## config.mk

```make
export PLATFORM = asap7
export DESIGN_NAME = wishbone_nslave_interconnect
export DESIGN_NICKNAME = d
export VERILOG_FILES = /design/src/rtl/wb_ic_pkg.sv /design/src/rtl/wb_ic_timeout.sv /design/src/rtl/wishbone_nslave_interconnect.sv
export SDC_FILE = /design/constraint.sdc
export NUM_CORES = 1
export LEC_CHECK = 0
export BUFFER_PORTS_ARGS = -buffer_cell BUFx2_ASAP7_75t_R
export CAP_MARGIN = 5
export CORE_ASPECT_RATIO = 0.8
export CORE_MARGIN = 2
export CORE_UTILIZATION = 36
export CORNER = TC
export DETAILED_ROUTE_END_ITERATION = 10
export PLACE_DENSITY = 0.87
export SYNTH_ARGS = -nofsm -noshare
export SYNTH_HDL_FRONTEND = slang
export SYNTH_SLANG_ARGS = --single-unit
```

## constraint.sdc

```tcl
# times in ps, capacitances in fF
create_clock -name clk -period 270 [get_ports clk]
set_input_delay 27 -clock clk [delete_from_list [all_inputs] [get_ports clk]]
set_output_delay 27 -clock clk [all_outputs]
set_load 1 [all_outputs]
```

## src/rtl/wb_ic_pkg.sv

```systemverilog
// Shared types and constants for the Wishbone N-slave interconnect.
// Holds the FSM state encoding, bus data width and slave-count limit.
package wb_ic_pkg;

    localparam int DATA_W     = 32;
    localparam int MAX_SLAVES = 16;

    typedef enum logic [1:0] {
        IDLE    = 2'd0,
        ACTIVE  = 2'd1,
        ERROR   = 2'd2,
        RELEASE = 2'd3
    } ic_state_t;

endpackage

```

## src/rtl/wb_ic_timeout.sv

```systemverilog
// Stall watchdog for the interconnect: counts consecutive stalled cycles.
// Fires on the cycle whose edge would bring the count up to TIMEOUT.
module wb_ic_timeout #(
    parameter int TIMEOUT = 255
) (
    input  logic clk,
    input  logic rst,
    input  logic stall,
    output logic expired
);

    localparam int CW = (TIMEOUT < 1) ? 1 : $clog2(TIMEOUT + 1);

    logic [CW-1:0] count;

    // count stalled cycles; any ack or dropped strobe restarts the count
    always_ff @(posedge clk) begin
        if (rst || !stall) begin
            count <= '0;
        end else begin
            count <= count + 1'b1;
        end
    end

    // expire on the stalled cycle that completes TIMEOUT stalls
    always_comb begin
        expired = stall && (count == CW'(TIMEOUT - 1));
    end

endmodule

```

## src/rtl/wishbone_nslave_interconnect.sv

```systemverilog
// One-master to N-slave Wishbone interconnect with registered slave select.
// Define WB_IC_TIMEOUT_EN to enable the stalled-access watchdog.
module wishbone_nslave_interconnect
    import wb_ic_pkg::*;
#(
    parameter int NUM_SLAVES = 4,
    parameter int SEL_LSB    = 24,
    parameter int SEL_WIDTH  = 8,
    parameter int TIMEOUT    = 255
) (
    input  logic                         clk,
    input  logic                         rst,
    input  logic                         m_cyc_i,
    input  logic                         m_stb_i,
    input  logic                         m_we_i,
    input  logic [DATA_W-1:0]            m_adr_i,
    input  logic [DATA_W-1:0]            m_dat_i,
    output logic [DATA_W-1:0]            m_dat_o,
    output logic                         m_ack_o,
    output logic                         m_err_o,
    output logic                         m_int_o,
    output logic [NUM_SLAVES-1:0]        s_cyc_o,
    output logic [NUM_SLAVES-1:0]        s_stb_o,
    output logic [NUM_SLAVES-1:0]        s_we_o,
    output logic [DATA_W-1:0]            s_adr_o,
    output logic [DATA_W-1:0]            s_dat_o,
    input  logic [DATA_W*NUM_SLAVES-1:0] s_dat_i,
    input  logic [NUM_SLAVES-1:0]        s_ack_i,
    input  logic [NUM_SLAVES-1:0]        s_int_i
);

    localparam logic [DATA_W-1:0] FIELD_ONES =
        (SEL_WIDTH >= DATA_W) ? '1 : ((DATA_W'(1) << SEL_WIDTH) - DATA_W'(1));
    localparam logic [DATA_W-1:0] SEL_MASK = FIELD_ONES << SEL_LSB;

    ic_state_t            state;
    ic_state_t            state_nxt;
    logic [SEL_WIDTH-1:0] sel;
    logic [SEL_WIDTH-1:0] field;
    logic                 start;
    logic                 ack_sel;
    logic [DATA_W-1:0]    dat_sel;
    logic                 stall;
    logic                 timeout_hit;

    assign field   = m_adr_i[SEL_LSB +: SEL_WIDTH];
    assign start   = m_cyc_i && m_stb_i;
    assign s_adr_o = m_adr_i & ~SEL_MASK;
    assign s_dat_o = m_dat_i;
    assign stall   = (state == ACTIVE) && m_stb_i && !ack_sel;

`ifdef WB_IC_TIMEOUT_EN
    wb_ic_timeout #(
        .TIMEOUT (TIMEOUT)
    ) u_timeout (
        .clk     (clk),
        .rst     (rst),
        .stall   (stall),
        .expired (timeout_hit)
    );
`else
    assign timeout_hit = 1'b0;
`endif

    // state register and slave-select latch
    always_ff @(posedge clk) begin
        if (rst) begin
            state <= IDLE;
            sel   <= '0;
        end else begin
            state <= state_nxt;
            if (state == IDLE && start) begin
                sel <= field;
            end
        end
    end

    // registered interrupt aggregation
    always_ff @(posedge clk) begin
        if (rst) begin
            m_int_o <= 1'b0;
        end else begin
            m_int_o <= |s_int_i;
        end
    end

    // pick the selected slave's ack and read data
    always_comb begin
        ack_sel = 1'b0;
        dat_sel = '0;
        for (int k = 0; k < NUM_SLAVES && k < MAX_SLAVES; k++) begin
            if (sel == SEL_WIDTH'(k)) begin
                ack_sel = s_ack_i[k];
                dat_sel = s_dat_i[k*DATA_W +: DATA_W];
            end
        end
    end

    // next state and per-state bus outputs
    always_comb begin
        state_nxt = state;
        s_cyc_o   = '0;
        s_stb_o   = '0;
        s_we_o    = '0;
        m_ack_o   = 1'b0;
        m_err_o   = 1'b0;
        m_dat_o   = '0;
        unique case (state)
            IDLE: begin
                if (start) begin
                    if (int'(field) < NUM_SLAVES) begin
                        state_nxt = ACTIVE;
                    end else begin
                        state_nxt = ERROR;
                    end
                end
            end
            ACTIVE: begin
                for (int k = 0; k < NUM_SLAVES && k < MAX_SLAVES; k++) begin
                    if (sel == SEL_WIDTH'(k)) begin
                        s_cyc_o[k] = m_cyc_i;
                        s_stb_o[k] = m_stb_i;
                        s_we_o[k]  = m_we_i;
                    end
                end
                m_ack_o = ack_sel;
                m_dat_o = dat_sel;
                if (!m_cyc_i) begin
                    state_nxt = IDLE;
                end else if (timeout_hit) begin
                    state_nxt = ERROR;
                end
            end
            ERROR: begin
                m_err_o   = 1'b1;
                state_nxt = RELEASE;
            end
            RELEASE: begin
                if (!m_cyc_i) begin
                    state_nxt = IDLE;
                end
            end
            default: begin
                state_nxt = IDLE;
            end
        endcase
    end

endmodule

```

==> impl_metrics.json, run 1 <==
{
  "outcome": "complete, but fails checks",
  "violations": "negative setup slack",
  "path_class": "flip-flop to output port",
  "relSlewSlack": 0.603,
  "min_path_cells": 2,
  "dr.pass1.iters": 5,
  "clock_path_buffers": 2,
  "die_area_um2": 190,
  "rsz0062_at_grt": "yes",
  "ant_nets": 0,
  "crit_required_ps": 243,
  "grt_start_max_net_pins": 29,
  "vias": 3906,
  "synth_area_leaders": "AND2x2 20%, BUFx2 18%, OA211x2 13%",
  "final_net_count": 724,
  "endpoint_kind": "output port",
  "initial_utilization": 0.379,
  "grt-ovfl-total": 0,
  "slowest_stage": "DFFHQNx2",
  "holdCritPathClass": "input pin to flip-flop",
  "final-instance-count-excl-fill": 580,
  "grt_pass1_vias": 3666,
  "cp_cell_sequence": "BUFx6f > BUFx12f > AND2x4 > AO21x1 > AND2x2 > OA21x2 > BUFx3",
  "netlist_instances": 375,
  "p_leak_nw": 56.0,
  "rows": 31,
  "rrSetupSlack_ps": 39,
  "cpPeakStageDelay_ps": 68,
  "grt_pass1_wl_mm": 2.05,
  "drv_slew": 0,
  "drt-initial-drc-count": 62,
  "fmax_ghz": 3.30,
  "setup_viol": 45,
  "yosysSeqAreaShare": 0.0937,
  "maxCapViolations": 0,
  "cts_sinks": 11,
  "post_route_cells_drive_above_1_share": 0.743,
  "die_w_um": 14.9,
  "period_minus_slack_ps": 303,
  "worstPathMaxFanout": 7,
  "die_y_um": 12.7,
  "fp.coreArea_um2": 90.4,
  "port_buffers": 195,
  "drc": 0,
  "cts_buffers": 3,
  "grtUsageTotal": 0.0847,
  "gp_congestion": 0.551,
  "h-tree-depth": 1,
  "io_pins": 316,
  "worstRegToRegCells": 4,
  "cp.arrival_ps": 276,
  "skew_ps": 0.835,
  "hold_viol": 0,
  "syn_area_um2": 34.2,
  "clkTransAtPathRegs_ps": 16,
  "start_kind": "flip-flop",
  "finalWorstSetupSlack_ps": -32.8,
  "ctsRootBufferMaster": "BUFx4",
  "yosys_warnings": 1,
  "antenna_cells": 0,
  "peakVddDrop_mv": 2.45,
  "yosys.cell_types.count": 20,
  "vias_per_cell": 6.73,
  "worst_pin_slew_ps": 127,
  "drt-wirelength-per-cell_um": 2.47,
  "finalCritPeriodShare": 1.12,
  "clk-insertion-delay-late_ps": 48,
  "dpl.cell_count": 558,
  "synthToLayoutAreaGrowth_pct": 47.5,
  "avgSynthCellArea_um2": 0.0913,
  "worstHoldStart": "m_adr_i[25]",
  "dp_hpwl_mm": 1.16,
  "wl_mm": 1.43,
  "synth_top_area_cell": "AND2x2",
  "fin_util": 0.559,
  "cts_tree": "done",
  "nFillCells": 500,
  "ys_ff_latch": 11,
  "power-per-cell-area_nw_per_um2": 5790,
  "rr_endpoint": "sel[2]",
  "rr_startpoint": "state[1]",
  "worstHoldEndpoint": "sel[1]",
  "yosysTopAreaCellShare": 0.204
}
## per-stage QoR
stage | hold WS (ps) | setup slack, ps | area [um^2] | total power [mW] | TNS, ps
after CTS | 11.0 | -31.4 | 49.4 | 0.285 | -1200
after global placement | 54.0 | 9.93 | 44.9 | 0.209 | 0
after floorplan | 46.4 | 31.6 | 34.5 | 0.178 | 0
after global routing | 9.80 | -39.6 | 50.5 | 0.303 | -1546
after detailed placement | 54.0 | 6.03 | 44.9 | 0.211 | 0
final | 11.1 | -32.8 | 50.5 | 0.293 | -1248
## how the worst max path moves through the flow
| stage | from | endpoint | slack, ps | cells past startpoint |
|---|---|---|---|---|
| floorplan | sel[4] | m_dat_o[11] | 32 | 5 |
| global placement | sel[1] | m_dat_o[26] | 10 | 6 |
| detailed placement | sel[1] | m_dat_o[26] | 6 | 6 |
| CTS | sel[2] | m_dat_o[19] | -31 | 6 |
| global route | sel[4] | m_dat_o[19] | -40 | 6 |
| finish | sel[1] | m_dat_o[28] | -33 | 7 |
## state kept, by name, indices dropped and copies added (netlist names)
name / flops
m_int_o: 1
state: 2
sel: 8
## cells in the final DEF (no fill, tap or decap), types with 10 or more instances in the layout
cell type    n
OA211x2     38
AO21x1      39
AND2x4      28
DFFHQNx1    10
BUFx3       46
NAND2x1     22
OA21x2      34
INVx1       35
AND2x2      52
BUFx2      163
## critical path, delay by kind of cell (launching register included)
kind | cells | cell delay, ps
AO/OA/AOI/OAI | 2 | 46
buffers and inverters | 3 | 70
AND/OR/NAND/NOR | 2 | 40
flip-flops | 1 | 68
## area by class of cell
type,count,area [um^2],area share
flip-flops and latches,11,3.22,0.0638
tie cells,8,0.350,0.00693
well taps,62,1.81,0.0358
inverters,36,1.59,0.0315
clock buffers,4,0.510,0.0101
repair buffers,223,18.7,0.370
multi-input cells,236,24.4,0.482
## synth_stat cells
library cell / n
AND4x1: 4
BUFx6f: 1
BUFx2: 84
AND2x2: 80
BUFx4f: 1
NOR2x1: 1
OR3x1: 1
AOI21x1: 1
AND5x2: 1
OR4x1: 3
DFFHQNx1: 11
AO21x1: 39
OR2x2: 2
AND3x1: 9
BUFx3: 5
TIELOx1: 1
OA211x2: 38
INVx1: 36
NAND2x1: 23
OA21x2: 34
## layer usage
layer / track usage / wire, um
M6: 0.0234 / 40
M3: 0.143 / 557
M4: 0.0485 / 193
M7: 0 / 0
M2: 0.160 / 449
M5: 0.0552 / 190
## cell families after synthesis
group	after synthesis	share of synthesized area
buffers and inverters	127	0.245
AND/OR/NAND/NOR	124	0.326
AO/OA/AOI/OAI	112	0.334
flip-flops	11	0.0937
other	1	0.00128
## report_power, final
part / switching, mW / leakage (nW) / internal, mW
Clock: 0.0169 / 0.665 / 0.0354
Combinational: 0.0680 / 52.8 / 0.116
Sequential: 0.00280 / 2.53 / 0.0530
## what timing repair did
item / 4_1_cts / 5_1_grt
hold buffers: 0 / 0
resized for setup: 67 / 19
setup buffers: 11 / 2
gates cloned: 5 / 0
pin swaps: 34 / 22
setup endpoints to repair: 45 / 45
No activity file was read; power rests on OpenSTA's default activity.
==> run 2, diff against run 1 <==
==> constraint.sdc (replaced) <==
# times in ps, capacitances in fF
create_clock -name clk -period 270 [get_ports clk]
set_input_delay 54 -clock clk [delete_from_list [all_inputs] [get_ports clk]]
set_output_delay 54 -clock clk [all_outputs]
set_load 1 [all_outputs]
==> run 2 against run 1 <==
Net effect:
- the flow still finishes with violations (negative setup slack)
- count of clock-buffer cells in the layout is the same
- fmax shrank 8.7%
- combinational power is essentially flat
- die area is the same
- clock power shrank 24%
- critical path depth is the same
- worst setup slack lost 29 ps
==> impl_metrics.json, run 2 (synthesized netlist as in run 1, its figures left out) <==
{
  "wl_m3_um": 554,
  "drv_slew": 0,
  "grt_start_max_net_pins": 40,
  "cpPeakStageDelay_ps": 73,
  "ctsRootBufferMaster": "BUFx4",
  "start_kind": "flip-flop",
  "fp.coreArea_um2": 90.4,
  "hold_viol": 0,
  "grt_pass1_wl_mm": 1.98,
  "path_class": "flip-flop to output port",
  "peakVddDrop_mv": 1.75,
  "grt-ovfl-total": 0,
  "drt-m2-wl_um": 460,
  "p_leak_nw": 56.5,
  "holdCritPathClass": "input pin to flip-flop",
  "worst_pin_slew_ps": 60.2,
  "finalWorstSetupSlack_ps": -61.7,
  "rsz0062_at_grt": "yes",
  "cp_cell_sequence": "BUFx6f > BUFx12f > AND2x4 > AO21x1 > AND2x2 > OA21x2 > BUFx3",
  "fmax_ghz": 3.01,
  "worstPathMaxFanout": 8,
  "grt_pass1_vias": 3727,
  "final_net_count": 727,
  "endpoint_kind": "output port",
  "cts_hold_buf": 0,
  "clk-insertion-delay-late_ps": 48,
  "final_common_cell": "BUFx2",
  "final-instance-count-excl-fill": 583,
  "outcome": "complete, but fails checks",
  "vias": 3836,
  "post_route_cells_drive_above_1_share": 0.749,
  "drt-initial-drc-count": 123,
  "finalCritPeriodShare": 1.23,
  "io_pins": 316,
  "drt-wirelength-per-cell_um": 2.44,
  "vias_per_cell": 6.58,
  "synthToLayoutAreaGrowth_pct": 47.1,
  "setup_viol": 45,
  "drc": 0,
  "dr_wl_m4_um": 171,
  "dp_hpwl_mm": 1.15,
  "grtUsageTotal": 0.0801,
  "relSlewSlack": 0.812,
  "cp.arrival_ps": 278,
  "die_y_um": 12.7,
  "period_minus_slack_ps": 332,
  "crit_buf_inv": 3,
  "violations": "negative setup slack",
  "power-per-cell-area_nw_per_um2": 5550,
  "crit_required_ps": 216,
  "clkTransAtPathRegs_ps": 16,
  "finalInstanceArea_um2": 50.4,
  "ant_nets": 0,
  "antenna_cells": 0,
  "cts_tree": "done",
  "top_regs": "sel (8), state (2), m_int_o (1)",
  "wl_mm": 1.42,
  "die_w_um": 14.9,
  "clock_path_buffers": 2,
  "dpl.cell_count": 566,
  "rows": 31,
  "die_area_um2": 190,
  "layout_common_cells": "162 x BUFx2, 67 x AND2x2, 46 x BUFx3",
  "cpLargestDelayFamily": "flip-flops",
  "gp_congestion": 0.552,
  "place_area_um2": 45.7,
  "h-tree-depth": 1,
  "initial_utilization": 0.379,
  "slowest_stage": "DFFHQNx2",
  "cts_sinks": 11,
  "largest_reg_flops": 8,
  "cts_buffers": 3,
  "dr.pass1.iters": 3,
  "port_buffers": 195,
  "maxCapViolations": 0,
  "skew_ps": 1.59,
  "largest_register": "sel"
}
-- run 2: cell count changes in the layout (fill, tap and decap cells not counted), sizes merged --
| cell | before | now |
|---|---|---|
| BUF | 227 | 230 |
-- run 2: what timing repair did --
| action | in CTS | in global routing |
|---|---|---|
| setup buffers | 0 | 4 |
| hold endpoints to repair | 0 | 0 |
| pin swaps | 17 | 12 |
| gates cloned | 1 | 8 |
| resized for setup | 22 | 57 |
| setup endpoints to repair | 45 | 45 |
-- run 2: area by class of cell --
cell class | instances | area, um^2
tap | 62 | 1.81
clock buffer | 4 | 0.379
sequential | 11 | 3.22
multi-input combinational | 236 | 23.5
timing repair buffer | 226 | 19.5
inverter | 36 | 1.59
tie | 8 | 0.350
fill | 524 | 40.0
-- run 2: path summary, 6_finish.rpt --
check | from | to | slack (ps) | cells after the start
min | m_adr_i[25] | sel[1] | 37 | 2
min reg2reg | sel[6] | sel[6] | 85 | 2
max | sel[1] | m_dat_o[5] | -62 | 7
max reg2reg | state[1] | sel[2] | 63 | 5
-- run 2: metal layers --
layer  track usage  part of all wire  up-vias
M2           0.146              0.32     1779
M3           0.134              0.39      335
M5          0.0577              0.14       48
M6          0.0234             0.028        0
M1               -                 -     1457
M4          0.0472              0.12      217
M7               0                 0        -
-- run 2: report_power, final --
| group | switching [mW] | total, mW | leakage (nW) | internal [mW] |
|---|---|---|---|---|
| Sequential | 0.00284 | 0.0559 | 2.53 | 0.0531 |
| Combinational | 0.0674 | 0.184 | 53.5 | 0.116 |
| Clock | 0.0163 | 0.0398 | 0.426 | 0.0236 |
-- run 2: per-stage QoR --
stage / worst slack (ps) / TNS (ps) / util / hold slack, ps / power [mW]
global route: -68.7 / -2882 / 0.557 / 36.0 / 0.291
detailed placement: -16.6 / -298 / 0.506 / 84.9 / 0.215
finish: -61.7 / -2586 / 0.557 / 36.7 / 0.280
floorplan: 4.60 / 0 / - / 73.4 / 0.178
CTS: -59.3 / -2480 / 0.517 / 37.1 / 0.257
global placement: -10.8 / -139 / 0.506 / 84.9 / 0.213
